`config.mk`:
```
export PLATFORM = asap7
export DESIGN_NAME = td4_run_ctrl
export DESIGN_NICKNAME = d
export VERILOG_FILES = /design/src/rtl/td4_run_ctrl.sv
export SDC_FILE = /design/constraint.sdc
export NUM_CORES = 1
export LEC_CHECK = 0
export ABC_AREA = 1
export ABC_CLOCK_PERIOD_IN_PS = 210
export BUFFER_PORTS_ARGS = -buffer_cell BUFx2_ASAP7_75t_R
export CORE_UTILIZATION = 55
export CORNER = BC
export CTS_CLUSTER_SIZE = 25
export DETAILED_ROUTE_END_ITERATION = 7
export PLACE_DENSITY = 0.84
export SYNTH_ARGS = -nofsm -noshare
export SYNTH_HDL_FRONTEND = slang
export SYNTH_SLANG_ARGS = --single-unit
```
`constraint.sdc`:
```
# times in ps, capacitances in fF
create_clock -name clk -period 210 [get_ports clk]
set_input_delay 10.5 -clock clk [delete_from_list [all_inputs] [get_ports clk]]
set_output_delay 10.5 -clock clk [all_outputs]
set_load 1 [all_outputs]
```
`src/rtl/td4_run_ctrl.sv`:
```
// Run controller for the TD4 CPU: 16x8 program store, host load port, run/step/pause/abort
// sequencing, self-jump halt detection and an instruction-budget timeout.
module td4_run_ctrl #(
    parameter logic [7:0] MAX_CYCLES = 8'd255
) (
    input  logic       clk,
    input  logic       rst,
    input  logic [1:0] cmd,
    input  logic       cmd_valid,
    output logic       cmd_ready,
    input  logic       wr_en,
    input  logic [3:0] wr_addr,
    input  logic [7:0] wr_data,
    input  logic [3:0] cpu_addr,
    output logic [7:0] cpu_data,
    output logic       cpu_ena,
    output logic       cpu_rst_n,
    output logic [2:0] state,
    output logic       halted,
    output logic       timeout,
    output logic [7:0] cycle_cnt
);

    localparam logic [2:0] ST_LOAD  = 3'd0;
    localparam logic [2:0] ST_PAUSE = 3'd1;
    localparam logic [2:0] ST_RUN   = 3'd2;
    localparam logic [2:0] ST_STEP  = 3'd3;
    localparam logic [2:0] ST_HALT  = 3'd4;

    localparam logic [1:0] CMD_PAUSE = 2'b00;
    localparam logic [1:0] CMD_RUN   = 2'b01;
    localparam logic [1:0] CMD_STEP  = 2'b10;
    localparam logic [1:0] CMD_ABORT = 2'b11;

    logic [7:0] mem [16];

    logic [2:0] state_next;
    logic       halted_next;
    logic       timeout_next;
    logic [7:0] cnt_next;
    logic       take;
    logic       abort;
    logic       self_jump;
    logic       budget_hit;
    logic [8:0] cnt_inc;

    assign cpu_data  = mem[cpu_addr];
    assign cpu_ena   = (state == ST_RUN) || (state == ST_STEP);
    assign cpu_rst_n = (state != ST_LOAD);
    assign cmd_ready = (state != ST_STEP);

    assign take      = cmd_valid && cmd_ready;
    assign abort     = take && (cmd == CMD_ABORT);
    assign self_jump = cpu_ena && (cpu_data == {4'hF, cpu_addr});
    // 9-bit compare so a saturated counter never wraps into a false budget match
    assign cnt_inc    = {1'b0, cycle_cnt} + 9'd1;
    assign budget_hit = (MAX_CYCLES != 8'd0) && (state == ST_RUN)
                        && (cnt_inc == {1'b0, MAX_CYCLES});

    always_comb begin
        state_next   = state;
        halted_next  = halted;
        timeout_next = timeout;
        cnt_next     = cycle_cnt;

        if (cpu_ena && (cycle_cnt != 8'hFF)) begin
            cnt_next = cnt_inc[7:0];
        end

        if (abort) begin
            state_next   = ST_LOAD;
            halted_next  = 1'b0;
            timeout_next = 1'b0;
            cnt_next     = 8'd0;
        end else if (self_jump) begin
            state_next  = ST_HALT;
            halted_next = 1'b1;
        end else if (budget_hit) begin
            state_next   = ST_HALT;
            timeout_next = 1'b1;
        end else if (state == ST_STEP) begin
            state_next = ST_PAUSE;
        end else if (take) begin
            case (state)
                ST_LOAD, ST_PAUSE: begin
                    case (cmd)
                        CMD_RUN:   state_next = ST_RUN;
                        CMD_STEP:  state_next = ST_STEP;
                        CMD_PAUSE: state_next = ST_PAUSE;
                        default:   state_next = state;
                    endcase
                end
                ST_RUN: begin
                    if (cmd == CMD_PAUSE) begin
                        state_next = ST_PAUSE;
                    end
                end
                default: state_next = state;
            endcase
        end

        if ((state == ST_LOAD) && (state_next != ST_LOAD)) begin
            cnt_next = 8'd0;
        end
    end

    always_ff @(posedge clk) begin
        if (rst) begin
            state     <= ST_LOAD;
            halted    <= 1'b0;
            timeout   <= 1'b0;
            cycle_cnt <= 8'd0;
        end else begin
            state     <= state_next;
            halted    <= halted_next;
            timeout   <= timeout_next;
            cycle_cnt <= cnt_next;
        end
    end

    always_ff @(posedge clk) begin
        if (rst) begin
            for (int i = 0; i < 16; i++) begin
                mem[i] <= 8'h00;
            end
        end else if (wr_en && (state == ST_LOAD)) begin
            mem[wr_addr] <= wr_data;
        end
    end

endmodule

```
==> flow_metrics.env, run 1 <==
export IMPL_status="finished with violations"
export IMPL_violations="negative setup slack"
export IMPL_vias=7983
export IMPL_power_per_cell_area_nw_per_um2=21900
export IMPL_wl_m4_um=314
export IMPL_path_clk_slew_ps=12
export IMPL_crit_type="reg2reg"
export IMPL_die_area_um2=248
export IMPL_cts_htree_levels=4
export IMPL_wl_per_cell_um=2.17
export IMPL_fin_ws_ps=-14.8
export IMPL_crit_path_frequent_cell="NAND2x1"
export IMPL_yosysSeqAreaShare_pct=39.5
export IMPL_port_buffers=45
export IMPL_holdWs_ps=3.15
export IMPL_final_common_cell="INVx1"
export IMPL_totalWireLength_mm=2.28
export IMPL_cp_end_kind="flip-flop"
export IMPL_setup_viol=23
export IMPL_worst_path_max_fanout=8
export IMPL_syn_avg_cell_area_um2=0.127
export IMPL_grt_pass1_wl_mm=3.52
export IMPL_mostFrequentLayoutCells="INVx1 (152), DFFHQNx1 (141), AO32x1 (128)"
export IMPL_ios=46
export IMPL_finalMaxSlewViolations=0
export IMPL_cts_tree="built"
export IMPL_cts_sinks=141
export IMPL_clkLatencyLatePin_ps=65
export IMPL_postPlaceCellArea_um2=113
export IMPL_drc=0
export IMPL_final_cell_area_um2=124
export IMPL_layout_worst_path_cycle_share_pct=107
export IMPL_crit_family="simple AND/OR/NAND/NOR gates"
export IMPL_cpMaxStageDelayCell="DFFHQNx1"
export IMPL_synth_area_um2=104
export IMPL_register_area_um2=41.1
export IMPL_wl_m2_um=757
export IMPL_viasPerCell=7.62
export IMPL_rows=50
export IMPL_cts_buffer_depth=2
export IMPL_ys_warnings_count=1
export IMPL_synth_seq_cells=141
export IMPL_crit_cells=14
export IMPL_cts_made_buffers=17
export IMPL_synth_cells=816
export IMPL_drive_gt1_share_pct=28.1
export IMPL_area_delta_synth_final_pct=18.9
export IMPL_total_power_mw=2.71
export IMPL_min_path_type="in2reg"
export IMPL_r2r_cells=14
export IMPL_synth_cell_type_count=31
export IMPL_fillers=833
export IMPL_core_um2=185
export IMPL_route_m3_wl_mm=1.16
export IMPL_drtIter0Drc=194
export IMPL_die_h_um=15.7
export IMPL_syn_nets=838
export IMPL_firstDrtPassIters=4
export IMPL_crit_chain="INVx1 -> OA21x2 -> AOI21x1 -> NAND2x1 -> NAND2x1 -> NAND2x2 -> NAND2x1 -> AOI21x1 -> NAND2x2 -> OAI21x1 -> NAND2x1 -> AOI21x1 -> BUFx10 -> NOR3x2"
export IMPL_synthTopCellsByArea="DFFHQNx1 (40%), AO32x1 (14%), AOI21x1 (8.2%)"
export IMPL_crit_path_start_kind="flip-flop"
export IMPL_fin_skew_ps=5.11
export IMPL_finalCriticalPeriod_ps=225
export IMPL_hold_depth=6
export IMPL_die_w_um=15.7
export IMPL_start_util_pct=56.1
export IMPL_routabilityCongestion=0.596
export IMPL_nets=956
export IMPL_leakagePower_nw=77.5
export IMPL_hold_viol=0
export IMPL_synth_top_cell_area_share_pct=39.5
export IMPL_crit_arrival_ps=277
export IMPL_utilization_pct=66.7
export IMPL_n_antenna_cell=0
export IMPL_grt_pass1_vias=7265
export IMPL_grt_max_degree=43
export IMPL_slew_headroom_pct=72.7
export IMPL_rsz0062_at_grt="true"
export IMPL_ir_worst_vdd_mv=7.21
export IMPL_maxCapViolations=0
export IMPL_cpPeakStageDelay_ps=36
export IMPL_grtUsageTotal_pct=11.2
export IMPL_cp_required_ps=262
export IMPL_fmax_mhz=4450
export IMPL_synth_largest_area_cell="DFFHQNx1"
export IMPL_cts_root_buf="BUFx4"
export IMPL_critPathBufInv=2
export IMPL_multi_input_area_um2=51.0
export IMPL_hpwl_mm=1.51
export IMPL_antenna_left=0
export IMPL_tightestPinTransition_ps=87.5
export IMPL_grt_ovfl_total=0
[worst register-to-register path: stages, from the launching register on]
cell and delay [ps]:
DFFHQNx1 36, INVx1 8, OA21x2 18, AOI21x1 10
NAND2x1 10, NAND2x1 18, NAND2x2 10, NAND2x1 10
AOI21x1 12, NAND2x2 15, OAI21x1 11, NAND2x1 12
AOI21x1 10, BUFx10 23, NOR3x2 13
[worst paths after layout]
check,to,start,slack [ps]
worst max-delay path,cycle_cnt[4]$_SDFFE_PP0P_,mem[8][2]$_SDFFCE_PN0P_,-15
worst min-delay path,state[0]$_SDFF_PP0_,cmd[0],3
worst max register to register,cycle_cnt[4]$_SDFFE_PP0P_,mem[8][2]$_SDFFCE_PN0P_,-15
worst min register to register,timeout$_SDFFE_PP0P_,timeout$_SDFFE_PP0P_,37
[cells in the mapped netlist (all sizes together)]
library cell and count:
INV 156, DFFHQN 141, AO32 128, AOI21 73, BUF 63, NAND2 62, NOR2 46, AO21 35
OAI21 34, OA21 28, AND3 15, AND2 10, NOR3 8, XOR2 7, NAND3 2, OR4 2
AND5 1, AO22 1, AOI211 1, OA22 1, OAI22 1, OR2 1
[per-layer routing]
layer  part of all wire (%)  GRT usage [%]  vias up
M1                        -              -     3058
M2                       33           25.3     4287
M3                       51           23.5      588
M4                       14           2.87       50
M5                      2.1           2.41        0
M6                        0              0        0
M7                        0              0        -
[per-stage QoR]
step | setup WS (ps) | instances | setup TNS (ps)
CTS | -11.3 | 1039 | -94.9
finish | -14.8 | 1047 | -132
detailed placement | -34.8 | 980 | -310
global route | -21.9 | 1047 | -536
floorplan | -19.9 | 816 | -159
global placement | -31.0 | 980 | -276
[flip-flops by register name, summed over array words and instances, names as in the netlist]
| name | flops |
|---|---|
| timeout | 1 |
| state | 3 |
| cycle_cnt | 8 |
| mem | 128 |
| halted | 1 |
[report_power, final]
part	leakage, nW	internal (mW)	total, mW	switching (mW)
Clock	6.39	0.847	1.29	0.445
Sequential	23.2	1.03	1.04	0.00731
Combinational	47.9	0.155	0.378	0.223
[what timing repair did]
action,4_1_cts,5_1_grt
setup buffers,5,8
pin swaps,10,127
endpoints found under the hold margin,133,0
cloned,0,3
gates resized for setup,7,14
hold buffers,24,0
setup endpoints to repair,14,146
[layout make-up]
cell class                      instances  area share, %
Clock buffer                           26           4.93
Clock inverter                          6          0.472
Inverter                              156           5.60
Multi-Input combinational cell        456           41.2
Sequential cell                       141           33.3
Tap cell                              100           2.36
Timing Repair Buffer                  162           12.1
[cells by family (layout without fill, tap and decap cells)]
logic type / Yosys count / count (layout) / synth area share [%]
AO/OA/AOI/OAI: 302 / 302 / 32.6
flip-flops: 141 / 141 / 39.5
XOR/XNOR: 7 / 7 / 1.11
AND/OR/NAND/NOR: 147 / 147 / 14.6
buffers and inverters: 219 / 350 / 12.1
Power figures use the tool's default switching activity.
==> inputs of run 2 (changes only) <==
- CELL_PAD_IN_SITES_DETAIL_PLACEMENT: unset -> 1
- CELL_PAD_IN_SITES_GLOBAL_PLACEMENT: unset -> 1
- CORE_UTILIZATION: 55 -> 44
- CTS_BUF_LIST: unset -> BUFx16f_ASAP7_75t_R
==> flow_metrics.env, run 2 (synthesis results as in run 1) <==
export IMPL_dp_cells=999
export IMPL_reg_top3="mem: 128 flops, cycle_cnt: 8 flops, state: 3 flops"
export IMPL_fmax_mhz=4370
export IMPL_crit_arrival_ps=263
export IMPL_layout_worst_path_cycle_share_pct=109
export IMPL_grtUsageTotal_pct=10.1
export IMPL_drc=0
export IMPL_cts_buffer_depth=2
export IMPL_area_delta_synth_final_pct=18.2
export IMPL_largest_reg_flops=128
export IMPL_top_register="mem"
export IMPL_pre_cts_ws_ps=-34.1
export IMPL_cts_htree_levels=4
export IMPL_cp_end_kind="flip-flop"
export IMPL_port_buffers=45
export IMPL_die_h_um=17.4
export IMPL_path_clk_slew_ps=9
export IMPL_use_m3_pct=21.4
export IMPL_cts_tree="built"
export IMPL_power_per_cell_area_nw_per_um2=22000
export IMPL_rsz0062_at_grt="true"
export IMPL_mostFrequentLayoutCells="INVx1 (153), DFFHQNx1 (141), AO32x1 (128)"
export IMPL_cpMaxStageDelayCell="DFFHQNx1"
export IMPL_die_w_um=17.4
export IMPL_hpwl_mm=1.72
export IMPL_worst_path_max_fanout=8
export IMPL_rows=56
export IMPL_grt_m2_usage_pct=22.8
export IMPL_finalCriticalPeriod_ps=229
export IMPL_cts_sinks=141
export IMPL_holdWs_ps=6.92
export IMPL_top_usage_layer="M2"
export IMPL_antenna_left=0
export IMPL_crit_type="reg2reg"
export IMPL_clkLatencyLatePin_ps=49
export IMPL_finalMaxSlewViolations=0
export IMPL_grt_pass1_vias=7536
export IMPL_ios=46
export IMPL_slew_headroom_pct=72.4
export IMPL_setup_viol=8
export IMPL_firstDrtPassIters=4
export IMPL_wl_per_cell_um=2.40
export IMPL_hold_viol=0
export IMPL_status="finished with violations"
export IMPL_cp_required_ps=244
export IMPL_fin_skew_ps=7.21
export IMPL_grt_ovfl_total=0
export IMPL_ir_worst_vdd_mv=10.1
export IMPL_crit_family="simple AND/OR/NAND/NOR gates"
export IMPL_critPathBufInv=1
export IMPL_violations="negative setup slack"
export IMPL_maxCapViolations=0
export IMPL_final_common_cell="INVx1"
export IMPL_min_path_type="in2reg"
export IMPL_vias=7991
export IMPL_final_cells=1049
export IMPL_routabilityCongestion=0.579
export IMPL_totalWireLength_mm=2.51
export IMPL_final_cell_area_um2=123
export IMPL_nets=946
export IMPL_leakagePower_nw=76.7
export IMPL_cpPeakStageDelay_ps=42
export IMPL_fin_ws_ps=-18.6
export IMPL_die_area_um2=302
export IMPL_viasPerCell=7.62
export IMPL_crit_path_start_kind="flip-flop"
export IMPL_cts_root_buf="BUFx16f"
export IMPL_grtUsagem4_pct=2.41
export IMPL_tightestPinTransition_ps=88.2
export IMPL_drive_gt1_share_pct=27.1
export IMPL_n_antenna_cell=0
export IMPL_grt_max_degree=37
export IMPL_crit_chain="NOR2x1 -> OAI21x1 -> AOI21x1 -> NAND2x1 -> NAND2x2 -> NAND2x1 -> AOI21x1 -> NAND2x2 -> OAI21x1 -> NAND2x1 -> AOI21x1 -> BUFx10 -> NOR3x2"
export IMPL_cts_made_buffers=17
export IMPL_grt_pass1_wl_mm=3.88
export IMPL_core_um2=232
export IMPL_drtIter0Drc=214
export IMPL_postPlaceCellArea_um2=114
export IMPL_start_util_pct=44.8
[run 2: changes by cell type in the layout (fill, tap and decap cells not counted), sizes merged]
| cell | previous run | this run |
|---|---|---|
| INV | 162 | 170 |
| BUF | 188 | 170 |
[run 2: worst register-to-register path, stage delays in order, from the launching register on]
cell	delay, ps
DFFHQNx1	42
NOR2x1	12
OAI21x1	12
AOI21x1	11
NAND2x1	20
NAND2x2	10
NAND2x1	11
AOI21x1	11
NAND2x2	15
OAI21x1	12
NAND2x1	15
AOI21x1	11
BUFx10	23
NOR3x2	12
[run 2: layout make-up]
type	instances	area, um2
Clock buffer	18	5.77
Multi-Input combinational cell	456	51.0
Clock inverter	14	0.948
Fill cell	1581	109
Inverter	156	6.94
Tap cell	112	3.27
Timing Repair Buffer	152	13.9
Sequential cell	141	41.1
[run 2: final timing paths]
check / cells past startpoint / start / slack [ps] / endpoint
setup / recovery: 13 / mem[14][2]$_SDFFCE_PN0P_ / -19 / cycle_cnt[1]$_SDFFE_PP0P_
hold / removal: 4 / rst / 7 / state[0]$_SDFF_PP0_
setup reg to reg: 13 / mem[14][2]$_SDFFCE_PN0P_ / -19 / cycle_cnt[1]$_SDFFE_PP0P_
hold reg to reg: 1 / timeout$_SDFFE_PP0P_ / 37 / timeout$_SDFFE_PP0P_
[run 2: power breakdown]
part,internal (mW),switching (mW),leakage (nW)
Sequential,1.04,0.00809,23.2
Combinational,0.150,0.223,47.0
Clock,0.807,0.480,6.47
[run 2: routing by layer]
layer | routed length [um] | up-vias | share of wire, %
M6 | 0 | 0 | 0
M3 | 1290 | 468 | 51
M1 | - | 3039 | -
M4 | 280 | 38 | 11
M2 | 901 | 4446 | 36
M5 | 43 | 0 | 1.7
M7 | 0 | - | 0
[run 2: through the flow]
step / TNS [ps] / util (%) / total power, mW
2_1_floorplan: -159 / - / 1.34
3_3_place_gp: -286 / 49.2 / 1.43
3_5_place_dp: -317 / 49.2 / 1.43
4_1_cts: -113 / 52.6 / 2.71
5_1_grt: -204 / 53.0 / 2.76
6_report: -142 / 53.0 / 2.71
[run 2: timing repair]
item                                    in CTS  in global routing
resized for setup                            1                 12
setup buffers                                4                  5
pin swaps                                    5                 15
endpoints found under the setup margin       8                130
endpoints found under the hold margin       79                  0
hold buffers                                 9                  0
cloned                                       0                  3
==> inputs of run 3 (changes only) <==
- ABC_CLOCK_PERIOD_IN_PS: 210 -> 184
- clock period: 210 -> 184 ps (I/O delays scaled with it)
==> flow_metrics.env, run 3 (synthesis results as in run 1) <==
export IMPL_hpwl_mm=1.72
export IMPL_nets=953
export IMPL_min_path_type="in2reg"
export IMPL_antenna_left=0
export IMPL_drive_gt1_share_pct=27.9
export IMPL_cp_required_ps=216
export IMPL_setup_tns_final_ps=-2961
export IMPL_rows=56
export IMPL_cts_tree="built"
export IMPL_cts_htree_levels=4
export IMPL_power_per_cell_area_nw_per_um2=25100
export IMPL_holdWs_ps=1.72
export IMPL_port_buffers=45
export IMPL_cts_made_buffers=17
export IMPL_leakagePower_nw=78.6
export IMPL_postPlaceCellArea_um2=115
export IMPL_worst_path_max_fanout=7
export IMPL_start_util_pct=44.8
export IMPL_finalCriticalPeriod_ps=231
export IMPL_clkLatencyLatePin_ps=53
export IMPL_viasPerCell=7.60
export IMPL_totalWireLength_mm=2.50
export IMPL_grt_max_degree=36
export IMPL_crit_type="reg2reg"
export IMPL_largest_reg_flops=128
export IMPL_fmax_mhz=4340
export IMPL_hold_viol=0
export IMPL_routabilityCongestion=0.591
export IMPL_pre_cts_ws_ps=-61.2
export IMPL_pwr_share_comb_pct=14.0
export IMPL_ios=46
export IMPL_setup_viol=148
export IMPL_reg_top3="mem: 128 flops, cycle_cnt: 8 flops, state: 3 flops"
export IMPL_wl_per_cell_um=2.37
export IMPL_slew_headroom_pct=75.1
export IMPL_firstDrtPassIters=4
export IMPL_rsz0062_at_grt="true"
export IMPL_maxCapViolations=0
export IMPL_core_um2=232
export IMPL_die_h_um=17.4
export IMPL_status="finished with violations"
export IMPL_cts_root_buf="BUFx16f"
export IMPL_final_cell_area_um2=124
export IMPL_layout_worst_path_cycle_share_pct=125
export IMPL_crit_path_start_kind="flip-flop"
export IMPL_p_switching_mw=0.793
export IMPL_final_common_cell="INVx1"
export IMPL_fin_ws_ps=-46.6
export IMPL_grt_ovfl_total=0
export IMPL_top_register="mem"
export IMPL_cts_sinks=141
export IMPL_grtUsageTotal_pct=10.2
export IMPL_path_clk_slew_ps=10
export IMPL_drc=0
export IMPL_ir_worst_vdd_mv=10.4
export IMPL_area_delta_synth_final_pct=19.5
export IMPL_intPower_mw=2.33
export IMPL_swShare_pct=25.4
export IMPL_crit_arrival_ps=263
export IMPL_grt_pass1_vias=7439
export IMPL_violations="negative setup slack"
export IMPL_grt_pass1_wl_mm=3.90
export IMPL_cp_end_kind="flip-flop"
export IMPL_mostFrequentLayoutCells="INVx1 (155), DFFHQNx1 (141), AO32x1 (128)"
export IMPL_tightestPinTransition_ps=79.7
export IMPL_fin_skew_ps=12.1
export IMPL_seqPwrFrac_pct=38.3
export IMPL_vias=8020
export IMPL_n_antenna_cell=0
export IMPL_finalMaxSlewViolations=0
export IMPL_die_area_um2=302
export IMPL_utilization_pct=53.6
export IMPL_cts_buffer_depth=2
export IMPL_drtIter0Drc=230
export IMPL_die_w_um=17.4
export IMPL_pwr_share_clk_pct=47.7
## run 3: worst paths after layout
kind	to	depth (start not counted)	slack, ps	startpoint
setup / recovery	cycle_cnt[2]$_SDFFE_PP0P_	13	-47	mem[15][0]$_SDFFCE_PN0P_
hold / removal	mem[13][2]$_SDFFCE_PN0P_	3	2	wr_data[2]
setup reg to reg	cycle_cnt[2]$_SDFFE_PP0P_	13	-47	mem[15][0]$_SDFFCE_PN0P_
hold reg to reg	timeout$_SDFFE_PP0P_	1	37	timeout$_SDFFE_PP0P_
## run 3: area by class of cell
class	count	area, um2
Sequential cell	141	41.1
Multi-Input combinational cell	456	51.3
Timing Repair Buffer	159	14.9
Fill cell	1519	108
Tap cell	112	3.27
Inverter	156	6.94
Clock inverter	12	0.656
Clock buffer	19	6.09
## run 3: what timing repair did
| item | 4_1_cts | 5_1_grt |
|---|---|---|
| pin swaps | 169 | 71 |
| hold buffers | 9 | 0 |
| cloned | 3 | 0 |
| endpoints found under the hold margin | 111 | 0 |
| endpoints found under the setup margin | 149 | 149 |
| resized for setup | 26 | 4 |
| setup buffers | 9 | 9 |
## run 3: layer usage
| metal | track usage, % | wire length [um] | up-vias |
|---|---|---|---|
| M7 | 0 | 0 | - |
| M4 | 3.01 | 260 | 41 |
| M5 | 1.77 | 34 | 0 |
| M6 | 0 | 0 | 0 |
| M3 | 21.5 | 1280 | 472 |
| M2 | 23.1 | 923 | 4457 |
| M1 | - | - | 3050 |
## run 3: through the flow
stage / power [mW] / cells
after floorplan: 1.54 / 816
after detailed placement: 1.64 / 1002
final: 3.12 / 1055
after CTS: 3.11 / 1049
after global placement: 1.63 / 1002
after global routing: 3.17 / 1055
## run 3: power groups by stage
| stage | Sequential (mW) | Combinational [mW] | Clock (mW) |
|---|---|---|---|
| after detailed placement | 1.23 | 0.410 | 0 |
| after CTS | 1.20 | 0.430 | 1.49 |
| final | 1.19 | 0.437 | 1.49 |
| after global placement | 1.23 | 0.407 | 0 |
| after floorplan | 1.23 | 0.313 | 0 |
| after global routing | 1.19 | 0.454 | 1.52 |
## run 3: worst max-delay path, cell delays in order, from the launching register on
cell	delay, ps
DFFHQNx1	34
INVx1	11
NAND2x1	7
AO21x1	17
AOI21x1	10
OAI21x1	16
NAND2x2	13
XOR2x1	20
NAND2x2	11
BUFx3	15
OAI22x1	9
AOI21x1	11
BUFx6f	21
NOR3x2	9
